File: config.mk
export PLATFORM = asap7
export DESIGN_NAME = fifo_share_ctrl_flat
export DESIGN_NICKNAME = d
export VERILOG_FILES = /design/src/rtl/fifo_share_ctrl_pkg.sv /design/src/rtl/fifo_share_ctrl_if.sv /design/src/rtl/fifo_share_ctrl_rr_arbiter.sv /design/src/rtl/fifo_share_ctrl.sv /design/src/flat_wrapper.sv
export SDC_FILE = /design/constraint.sdc
export NUM_CORES = 1
export LEC_CHECK = 0
export ABC_AREA = 1
export BUFFER_PORTS_ARGS = -buffer_cell BUFx4_ASAP7_75t_R
export CAP_MARGIN = 25
export CELL_PAD_IN_SITES_DETAIL_PLACEMENT = 1
export CELL_PAD_IN_SITES_GLOBAL_PLACEMENT = 2
export CORE_MARGIN = 1.5
export CORE_UTILIZATION = 19
export CORNER = BC
export CTS_CLUSTER_DIAMETER = 30
export CTS_CLUSTER_SIZE = 40
export DETAILED_ROUTE_END_ITERATION = 6
export PLACE_DENSITY = 0.91
export SKIP_LAST_GASP = 1
export SYNTH_ARGS = -nofsm -noshare
export SYNTH_HDL_FRONTEND = slang
export SYNTH_HIERARCHICAL = 1
export SYNTH_MINIMUM_KEEP_SIZE = 0
export SYNTH_SLANG_ARGS = --single-unit
File: constraint.sdc
# times in ps, capacitances in fF
create_clock -name clk -period 440 [get_ports clk]
set_input_delay 66 -clock clk [delete_from_list [all_inputs] [get_ports clk]]
set_output_delay 66 -clock clk [all_outputs]
set_load 3 [all_outputs]
File: src/rtl/fifo_share_ctrl_pkg.sv
// Purpose: shared constants for the FIFO share controller and the buffer it fronts.
// Latency: n/a (constants and elaboration helpers only).
// Backpressure: n/a.
package fifo_share_ctrl_pkg;

  // These must agree with the buffer's width/depth defines.
  localparam int FSC_NUM_REQ = 4;
  localparam int FSC_DATA_W  = 32;
  localparam int FSC_DEPTH   = 7;
  localparam int FSC_CNT_W   = 3;

  // Index width for a one-hot vector of n bits (at least 1 bit).
  function automatic int idx_w(input int n);
    return (n > 1) ? $clog2(n) : 1;
  endfunction

endpackage

File: src/rtl/fifo_share_ctrl_if.sv
// Purpose: bundles writer/reader handshakes and the buffer-side strobes of the share controller.
// Latency: n/a (wiring only).
// Backpressure: grants and read gating are driven by the controller (slave side).
interface fifo_share_ctrl_if
  import fifo_share_ctrl_pkg::*;
#(
  parameter int NUM_REQ = FSC_NUM_REQ,
  parameter int DATA_W  = FSC_DATA_W,
  parameter int CNT_W   = FSC_CNT_W
);
  logic [NUM_REQ-1:0]        wr_req;
  logic [NUM_REQ*DATA_W-1:0] wr_data;
  logic [NUM_REQ-1:0]        wr_grant;
  logic                      rd_req;
  logic                      rd_valid;
  logic [DATA_W-1:0]         rd_data;
  logic                      flush;
  logic                      full;
  logic                      empty;
  logic [CNT_W-1:0]          level;
  logic                      fifo_rst;
  logic                      fifo_enable_write;
  logic                      fifo_enable_read;
  logic [DATA_W-1:0]         fifo_value_to_write;
  logic [DATA_W-1:0]         fifo_value_to_read;

  // Environment side: writers, reader, flush source and the buffer itself.
  modport master (
    output wr_req, wr_data, rd_req, flush, fifo_value_to_read,
    input  wr_grant, rd_valid, rd_data, full, empty, level,
           fifo_rst, fifo_enable_write, fifo_enable_read, fifo_value_to_write
  );

  // Controller side.
  modport slave (
    input  wr_req, wr_data, rd_req, flush, fifo_value_to_read,
    output wr_grant, rd_valid, rd_data, full, empty, level,
           fifo_rst, fifo_enable_write, fifo_enable_read, fifo_value_to_write
  );
endinterface

File: src/rtl/fifo_share_ctrl_rr_arbiter.sv
// Purpose: round-robin arbiter, one-hot grant searching from the last winner + 1.
// Latency: grant is combinational in the request cycle; pointer moves at the next edge.
// Backpressure: enable_i low suppresses all grants and freezes the pointer.
module rr_arbiter
  import fifo_share_ctrl_pkg::*;
#(
  parameter int NUM_REQ = FSC_NUM_REQ
) (
  input  logic                        clk_i,
  input  logic                        rst_ni,
  input  logic [NUM_REQ-1:0]          req_i,
  input  logic                        enable_i,
  output logic [NUM_REQ-1:0]          grant_o,
  output logic [idx_w(NUM_REQ)-1:0]   grant_idx_o
);
  localparam int IDX_W = idx_w(NUM_REQ);

  logic [IDX_W-1:0] ptr_q, ptr_d;
  logic [IDX_W-1:0] cand;
  logic             found;

  // Pick the first requester after the last winner, wrapping around.
  always_comb begin
    grant_o     = '0;
    grant_idx_o = '0;
    found       = 1'b0;
    cand        = '0;
    for (int i = 1; i <= NUM_REQ; i++) begin
      cand = IDX_W'((int'(ptr_q) + i) % NUM_REQ);
      if (enable_i && !found && req_i[cand]) begin
        found         = 1'b1;
        grant_o[cand] = 1'b1;
        grant_idx_o   = cand;
      end
    end
  end

  // Pointer follows the winner; holds when nobody is granted.
  always_comb begin
    ptr_d = found ? grant_idx_o : ptr_q;
  end

  // Reset to the last index so requester 0 wins first.
  always_ff @(posedge clk_i or negedge rst_ni) begin
    if (!rst_ni) ptr_q <= IDX_W'(NUM_REQ - 1);
    else         ptr_q <= ptr_d;
  end
endmodule

File: src/rtl/fifo_share_ctrl.sv
// Purpose: shares one flagless FIFO among NUM_REQ writers and one reader, tracking occupancy.
// Latency: write grant same cycle; rd_valid one cycle after the read strobe.
// Backpressure: writes held off when full (unless paired with a read); reads gated when empty.
module fifo_share_ctrl
  import fifo_share_ctrl_pkg::*;
#(
  parameter int NUM_REQ = FSC_NUM_REQ,
  parameter int DATA_W  = FSC_DATA_W,
  parameter int DEPTH   = FSC_DEPTH,
  parameter int CNT_W   = FSC_CNT_W
) (
  input logic              clk,
  input logic              rst,
  fifo_share_ctrl_if.slave bus
);
  localparam int               IDX_W   = idx_w(NUM_REQ);
  localparam logic [CNT_W-1:0] DEPTH_C = CNT_W'(DEPTH);

  logic [CNT_W-1:0]   level_q, level_d;
  logic               rd_valid_q, rd_valid_d;
  logic               empty, full, rd_go, wr_ok, wr_go;
  logic [NUM_REQ-1:0] grant;
  logic [IDX_W-1:0]   grant_idx;
  logic [DATA_W-1:0]  wr_value;

  assign empty = (level_q == '0);
  assign full  = (level_q == DEPTH_C);

  // rst gating keeps grants and strobes quiet while the buffer is held in reset.
  assign rd_go = rst & bus.rd_req & ~empty & ~bus.flush;
  // A full buffer still accepts a word when a read shifts it out in the same cycle.
  assign wr_ok = rst & ~bus.flush & (~full | rd_go);

  rr_arbiter #(.NUM_REQ(NUM_REQ)) u_arb (
    .clk_i       (clk),
    .rst_ni      (rst),
    .req_i       (bus.wr_req),
    .enable_i    (wr_ok),
    .grant_o     (grant),
    .grant_idx_o (grant_idx)
  );

  assign wr_go = |grant;

  // Steer the granted requester's slice onto the shared write path, zero when idle.
  always_comb begin
    wr_value = '0;
    for (int k = 0; k < NUM_REQ; k++) begin
      if (wr_go && grant_idx == IDX_W'(k)) wr_value = bus.wr_data[k*DATA_W +: DATA_W];
    end
  end

  // Occupancy next state: flush wins, simultaneous read and write cancel out.
  always_comb begin
    level_d    = level_q;
    rd_valid_d = rd_go;
    if (bus.flush)           level_d = '0;
    else if (wr_go && !rd_go) level_d = level_q + CNT_W'(1);
    else if (rd_go && !wr_go) level_d = level_q - CNT_W'(1);
  end

  // Occupancy and read-valid registers.
  always_ff @(posedge clk or negedge rst) begin
    if (!rst) begin
      level_q    <= '0;
      rd_valid_q <= 1'b0;
    end else begin
      level_q    <= level_d;
      rd_valid_q <= rd_valid_d;
    end
  end

  assign bus.wr_grant            = grant;
  assign bus.fifo_enable_write   = wr_go;
  assign bus.fifo_enable_read    = rd_go;
  assign bus.fifo_value_to_write = wr_value;
  assign bus.fifo_rst            = ~rst | bus.flush;
  assign bus.rd_valid            = rd_valid_q;
  assign bus.rd_data             = bus.fifo_value_to_read;
  assign bus.full                = full;
  assign bus.empty               = empty;
  assign bus.level               = level_q;

  a_level_bound: assert property (@(posedge clk) disable iff (!rst) level_q <= DEPTH_C);
  a_no_read_empty: assert property (@(posedge clk) disable iff (!rst) !(rd_go && empty));
endmodule

File: src/flat_wrapper.sv
// flat-port wrapper written by rule: the top's interface ports become plain ports
module fifo_share_ctrl_flat import fifo_share_ctrl_pkg::*;
#(
  parameter int NUM_REQ = FSC_NUM_REQ,
  parameter int DATA_W  = FSC_DATA_W,
  parameter int DEPTH   = FSC_DEPTH,
  parameter int CNT_W   = FSC_CNT_W
)
  (clk, rst, bus_wr_req, bus_wr_data, bus_rd_req, bus_flush, bus_fifo_value_to_read, bus_wr_grant, bus_rd_valid, bus_rd_data, bus_full, bus_empty, bus_level, bus_fifo_rst, bus_fifo_enable_write, bus_fifo_enable_read, bus_fifo_value_to_write);
  fifo_share_ctrl_if #(.NUM_REQ(NUM_REQ), .DATA_W(DATA_W), .CNT_W(CNT_W)) bus_i ();
  input logic clk;
  input logic rst;
  input wire logic [$bits(bus_i.wr_req)-1:0] bus_wr_req;
  input wire logic [$bits(bus_i.wr_data)-1:0] bus_wr_data;
  input wire logic [$bits(bus_i.rd_req)-1:0] bus_rd_req;
  input wire logic [$bits(bus_i.flush)-1:0] bus_flush;
  input wire logic [$bits(bus_i.fifo_value_to_read)-1:0] bus_fifo_value_to_read;
  output wire logic [$bits(bus_i.wr_grant)-1:0] bus_wr_grant;
  output wire logic [$bits(bus_i.rd_valid)-1:0] bus_rd_valid;
  output wire logic [$bits(bus_i.rd_data)-1:0] bus_rd_data;
  output wire logic [$bits(bus_i.full)-1:0] bus_full;
  output wire logic [$bits(bus_i.empty)-1:0] bus_empty;
  output wire logic [$bits(bus_i.level)-1:0] bus_level;
  output wire logic [$bits(bus_i.fifo_rst)-1:0] bus_fifo_rst;
  output wire logic [$bits(bus_i.fifo_enable_write)-1:0] bus_fifo_enable_write;
  output wire logic [$bits(bus_i.fifo_enable_read)-1:0] bus_fifo_enable_read;
  output wire logic [$bits(bus_i.fifo_value_to_write)-1:0] bus_fifo_value_to_write;
  assign bus_i.wr_req = bus_wr_req;
  assign bus_i.wr_data = bus_wr_data;
  assign bus_i.rd_req = bus_rd_req;
  assign bus_i.flush = bus_flush;
  assign bus_i.fifo_value_to_read = bus_fifo_value_to_read;
  assign bus_wr_grant = bus_i.wr_grant;
  assign bus_rd_valid = bus_i.rd_valid;
  assign bus_rd_data = bus_i.rd_data;
  assign bus_full = bus_i.full;
  assign bus_empty = bus_i.empty;
  assign bus_level = bus_i.level;
  assign bus_fifo_rst = bus_i.fifo_rst;
  assign bus_fifo_enable_write = bus_i.fifo_enable_write;
  assign bus_fifo_enable_read = bus_i.fifo_enable_read;
  assign bus_fifo_value_to_write = bus_i.fifo_value_to_write;
  fifo_share_ctrl #(.NUM_REQ(NUM_REQ), .DATA_W(DATA_W), .DEPTH(DEPTH), .CNT_W(CNT_W)) u_core (.clk(clk), .rst(rst), .bus(bus_i));
endmodule
== Yosys cells after proc, flatten, opt, wreduce, memory -nomap -nowiden ==
Cells that the tools add are included.
Operators by class
  add/subtract/negate cells: 6
  $lt $le $gt $ge: 8
  eq/ne operators: 4
  muxes and demuxes: 35
  bitwise gates (word level): 14
  reduce and logical (&&, ||, !) cells: 26
Operators with widths (count)
  $mux 32: 4
  $logic_and 1x1->1: 17
  $mux 4: 4
  $lt 2x3->1 const B: 4
  $mux 1: 12
  $or 4x4->4: 3
  $mux 3: 3
  $bmux 1 s2: 4
  $demux 1 s2: 4
  $ge 2x1->1 const B: 4
  $mux 2: 4
  $and 1x1->1: 5
  $logic_not 1->1: 5
  $add 2x1->2 const B: 2
  $add 2x2->2 const B: 2
  $eq 2x2->1 const B: 2
  $not 1->1: 4
  $reduce_or 4->1: 1
  $add 3x1->3 const B: 1
  $eq 3x3->1 const B: 1
  $logic_not 3->1: 1
  $reduce_bool 3->1: 1
  $sub 3x1->3 const B: 1
  $eq 2x1->1 const B: 1
  other kinds (2): 3
Storage, ports and cells
  bits in registers: 6
  input bits: 168
  output and inout port bits: 77
  logic and storage cells: 96

== Depth between registers and ports, before layout ==
  depth in word-level cells: 26
  mapped depth: 19
  mapped depth without buffers: 18

== Cells and area by module ==
Netlist, hierarchy kept.
Modules (own cells, without submodules)
  fifo_share_ctrl: instances 1, cells an instance 188, area an instance 20.587 µm², seq. area each 1.516 µm²
  rr_arbiter: instances 1, cells an instance 88, area an instance 9.900 µm², seq. area each 0.758 µm²

== Worst setup path after synthesis ==
No wires, ideal clock.
  path type: register to output
  from: register u_core.level_q[0] (netlist: u_core/bus.level[0])
  to: output bus_fifo_value_to_write[10]
  arrival time: 339.7 ps
  required time: 374.0 ps
  path slack: 34.3 ps
  cell stages (with the launch flop): 16
  path buffers: 1
  path through: DFFASRHQNx1 > NOR2x1 > AND2x2 > OAI21x1 > INVx1 > AOI21x1 > OAI21x1 > OAI21x1 > NOR2x1 > NAND2x1 > NOR2x2 > NAND2x2 > AND3x4 > BUFx2 > AO22x1 > OR2x2
On the way
  elaborated cells on any way between the ends: 45
  those cells by class: eq/ne (4); mux (15); bitwise (9); reduce/logical (17)
RTL lines
  start, declared: line fifo_share_ctrl.sv:19  | logic [CNT_W-1:0] level_q, level_d;
  start signal, assigned: line fifo_share_ctrl.sv:68  | level_q <= level_d;
  $eq 3x3->1 *: line fifo_share_ctrl.sv:27  | assign full = (level_q == DEPTH_C);
  named net bus_full: line flat_wrapper.sv:21  | output wire logic [$bits(bus_i.full)-1:0] bus_full;
  $not 1->1 *: line fifo_share_ctrl.sv:32  | assign wr_ok = rst & ~bus.flush & (~full | rd_go);
  $or 1x1->1 *: line fifo_share_ctrl.sv:32
  $and 1x1->1 *: line fifo_share_ctrl.sv:32
  named net u_core.wr_ok: line fifo_share_ctrl.sv:21  | logic empty, full, rd_go, wr_ok, wr_go;
  $logic_and 1x1->1: line fifo_share_ctrl_rr_arbiter.sv:30  | if (enable_i && !found && req_i[cand]) begin
  $mux 1: line fifo_share_ctrl_rr_arbiter.sv:30
  (+9 left out)
  $logic_and 1x1->1 (2 in a row): line fifo_share_ctrl_rr_arbiter.sv:30
  $mux 4 *: line fifo_share_ctrl_rr_arbiter.sv:30
  named net bus_wr_grant[2]: line flat_wrapper.sv:18  | output wire logic [$bits(bus_i.wr_grant)-1:0] bus_wr_grant;
  $reduce_or 4->1 *: line fifo_share_ctrl.sv:43  | assign wr_go = |grant;
  named net bus_fifo_enable_write: line flat_wrapper.sv:25  | output wire logic [$bits(bus_i.fifo_enable_write)-1:0] bus_fifo_enable_write;
  $logic_and 1x1->1: line fifo_share_ctrl.sv:49  | if (wr_go && grant_idx == IDX_W'(k)) wr_value = bus.wr_data[k*DATA_W +: DATA_W];
  $mux 32 (3 in a row): line fifo_share_ctrl.sv:49
  $mux 32 *: line fifo_share_ctrl.sv:49
  end, declared: line flat_wrapper.sv:27  | output wire logic [$bits(bus_i.fifo_value_to_write)-1:0] bus_fifo_value_to_write;
The timed path passes the listed nets; every way through them passes the cells marked *.

== Final worst setup path ==
  from: input bus_flush
  to: output bus_fifo_value_to_write[17]
On the way
  cells in the longest elaborated chain, start to end: 24
  elaborated cells on any way between the ends: 42
  those cells by class: eq/ne (3); mux (15); bitwise (8); reduce/logical (16)
RTL lines
  start, declared: line flat_wrapper.sv:16  | input wire logic [$bits(bus_i.flush)-1:0] bus_flush;
  $not 1->1 *: line fifo_share_ctrl.sv:30, fifo_share_ctrl.sv:32
  $and 1x1->1: line fifo_share_ctrl.sv:30  | assign rd_go = rst & bus.rd_req & ~empty & ~bus.flush;
  $or 1x1->1: line fifo_share_ctrl.sv:32
  $and 1x1->1 *: line fifo_share_ctrl.sv:32
  named net u_core.wr_ok: line fifo_share_ctrl.sv:21
  $logic_and 1x1->1: line fifo_share_ctrl_rr_arbiter.sv:30
  $mux 1: line fifo_share_ctrl_rr_arbiter.sv:30
  $logic_not 1->1: line fifo_share_ctrl_rr_arbiter.sv:30
  (+6 left out)
  $mux 1: line fifo_share_ctrl_rr_arbiter.sv:30
  $logic_not 1->1: line fifo_share_ctrl_rr_arbiter.sv:30
  $logic_and 1x1->1 (2 in a row): line fifo_share_ctrl_rr_arbiter.sv:30
  $mux 4 or $mux 2 (tied branches): line fifo_share_ctrl_rr_arbiter.sv:30
  $reduce_or 4->1 or $logic_not 2->1 (tied branches): line fifo_share_ctrl.sv:43, fifo_share_ctrl.sv:49
  $logic_and 1x1->1: line fifo_share_ctrl.sv:49
  $mux 32 (3 in a row): line fifo_share_ctrl.sv:49
  $mux 32 *: line fifo_share_ctrl.sv:49
Marked as above.

==> metrics.md <==
| Metric | Value |
|---|---|
| Die height | `~16 µm` |
| Iter 0 DRT Violations | `40` |
| WS Path Type | `in -> out` |
| Row Count | `46` |
| Synth cell count leaders | `64 x AO22x1, 44 x BUFx2, 32 x OR2x2` |
| Slowest Stage Delay on Critical Path | `20 ps` |
| CP max FO | `8` |
| WP buf/inv | `7` |
| Die W | `about 16 µm` |
| Syn Inst Count | `about 280` |
| Post-Layout Cell Count | `539` |
| Max Cap Viol | `0` |
| Synth area leaders | `AO22x1 28%, BUFx2 11%, OR2x2 9.2%, NAND2x1 7.7%, DFFASRHQNx1 7.5%` |
| Final hold violations | `0` |
| NumNets Final | `617` |
| Period utilisation layout | `97.88%` |
| Mapped cell area | `approximately 30 µm²` |
| Total track usage | `5.790%` |
| Netlist cell types | `29` |
| Largest net degree at the start of global routing | `33` |
| Wire per inst | `2.460 µm` |
| Core Region | `156.9 µm²` |
| Most common cell on crit path | `NAND2x1` |
| Fraction of layout cells with a size suffix above 1 | `approximately two thirds` |
| Vias/cell | `6.135` |
| CTS tree | `done` |
| Port Buffers | `180` |
| Clock Skew | `0.5784 ps` |
| Synthesized flop and latch total | `6` |
| Area leader, netlist | `AO22x1` |
| Async SR Flop Fraction | `100.0%` |
| Status | `finished clean` |
| Critical path's top delay family | `simple AND/OR/NAND/NOR gates` |
| Drt first pass iters | `4` |
| RSZ-0062 raised after global routing | `true` |
| H-tree levels | `1` |
| CP Launch Type | `input pin` |
| IO Count | `between 200 and 250` |
| Worst Tran Pin Value | `65.58 ps` |
| Setup TNS | `0 ps` |
| Via count | `3307` |
| First-pass GRT wire length | `between 1500 and 2000 µm` |
| Slew Viols, Final | `0` |
| Top_reg_cell synth | `DFFASRHQNx1` |
| Worst hold path class | `in -> async` |
| Hold-fix buffers, CTS | `0` |
| Worst-path cell chain | `BUFx4 > INVx2 > NAND2x1 > OAI21x1 > INVx1 > AOI21x1 > BUFx6f > NOR2x2 > NAND2x2 > NOR2x1 > NOR2x1 > NAND2x1 > NOR2x2 > NAND2x2 > NAND2x1 > INVx2 > BUFx6f > AO22x1 > OR2x2 > BUFx4` |
| TritonCTS buffer count | `3` |
| Clock sinks | `6` |
| Share of the synthesized area in the top cell type | `27.55%` |
| Clock slew at reported path FFs | `~8.4 ps` |
| Most common cell in the netlist | `AO22x1` |
| Worst EP arrival | `between 300 and 400 ps` |
| Worst skew pair latency | `34 ps` |
| Area growth, synth to finish | `70.97%` |
| Hold_ws | `32.81 ps` |
| CTS root buffer | `BUFx4` |
| Crit Reg-Reg Startpoint | `u_core/u_arb/ptr_q[0]$_DFFE_PN1P_` |
| Die area | `245.5 µm²` |
| # diodes | `0` |
| GPL Wtd Cong | `0.5760` |
| Longest Clk Path Bufs | `2` |
| Rel. slew slack | `79.51%` |
| Syn. warnings | `34` |
| Number of global-route vias before repair | `3182` |
| Max Freq | `2.322 GHz` |
| Post-Route WL | `1326 µm` |
| DR DRC count | `0` |
| Worst setup EP type | `primary output` |
| Starting Density | `19.43%` |
| Dpl cells | `512` |
| Post-layout minimum cycle time | `430.7 ps` |
| DRT antenna net count | `0` |
| GRT overflow | `0` |
| CP startpoint | `bus_flush` |
| DP HPWL | `between 1000 and 1500 µm` |
| Sequential share of the synthesized area | `approximately 7.5%` |
| Fillers | `924` |
| Syn avg cell area | `between 0.1 and 0.15 µm²` |
| Setup violation total in the final timing report | `0` |
| Slowest cell on the critical path | `BUFx4` |
| WP data required | `374 ps` |
[kinds of logic (layout without fill, tap and decap cells)]
| group | count (synthesis) | after routing | synth area share, % |
|---|---|---|---|
| buffers and inverters | 70 | 235 | 16.74 |
| AND/OR/NAND/NOR | 110 | 112 | 38.16 |
| flip-flops | 6 | 6 | 7.461 |
| XOR/XNOR | 2 | 2 | 1.100 |
| AO/OA/AOI/OAI | 86 | 86 | 36.25 |
| other | 2 | 6 | 0.2869 |
[layout by cell type, fill, tap and decap left out, types with 4 or more instances in the layout]
cell type and instances:
AO22x2 16, NAND2x2 5, NOR2x2 11, AO22x1 48, BUFx3 20, OR2x2 32, BUFx6f 8, DFFASRHQNx1 6
NAND2x1 26, TIEHIx1 6, AND2x2 5, NAND3x1 6, INVx1 14, NOR2x1 17, INVx2 6, OAI21x1 16
BUFx4f 20, BUFx4 163, AOI21x1 4
[stage by stage]
stage / area, µm² / util [%] / worst slack, ps
after floorplan: 30.66 / - / 34.33
after global placement: 48.62 / 30.98 / 4.450
after detailed placement: 48.62 / 30.98 / 1.887
after CTS: 49.28 / 31.40 / 1.783
after global routing: 52.12 / 33.21 / -3.803
final: 52.12 / 33.21 / 9.335
[state kept, by name, indices dropped and copies added (netlist names)]
name and cells:
u_core/bus.level 3, u_core/u_arb/ptr_q 2, u_core/bus.rd_valid 1
[routing by layer]
layer | vias to the layer above | wire [µm] | part of all wire, % | GRT usage, %
M1 | 1258 | - | - | -
M5 | 24 | 140 | 11 | 3.321
M3 | 244 | 510 | 38 | 9.453
M7 | - | 0 | 0 | 0
M4 | 117 | 172 | 13 | 3.319
M6 | 2 | 5 | 0.38 | 0.3338
M2 | 1662 | 498 | 38 | 12.44
[layout make-up]
cell class	count	area, µm²	share of cell area [%]
tap	92	2.683	5.147
sequential	6	2.274	4.364
tie	6	0.2624	0.5035
clock buffer	3	0.3062	0.5874
multi-input combinational	200	23.58	45.23
inverter	23	1.327	2.545
timing repair buffer	209	21.70	41.62
[final timing paths]
| check | end | cells past startpoint | slack (ps) |
|---|---|---|---|
| min in group clk | u_core/bus.level[1]$_DFFE_PN0P_ | 2 | 54 |
| setup / recovery | bus_fifo_value_to_write[17] | 20 | 9 |
| hold / removal | u_core/bus.level[0]$_DFFE_PN0P_ | 1 | 33 |
| max in group asynchronous | u_core/u_arb/ptr_q[1]$_DFFE_PN1P_ | 1 | 388 |
| setup reg to reg | u_core/bus.level[1]$_DFFE_PN0P_ | 17 | 111 |
| hold reg to reg | u_core/bus.level[1]$_DFFE_PN0P_ | 2 | 54 |
[worst reg2reg max path: cells and delay by family, from the launching register on]
kind / cells / stage delay, ps
xor gates and xnor gates: 1 / 27
DFF: 1 / 38
buffers and inverters: 4 / 81
and+or+nand+nor: 9 / 135
AOI/OAI and AO/OA: 3 / 35
[what timing repair did]
action / CTS / global route
gates cloned: 0 / 7
pin swaps: 4 / 20
gates resized for setup: 0 / 56
setup endpoints to repair: 32 / 32
setup buffers: 4 / 13
Power is not shown: default switching activity piles up to over one toggle a cycle in this logic, so the estimate is an artifact.
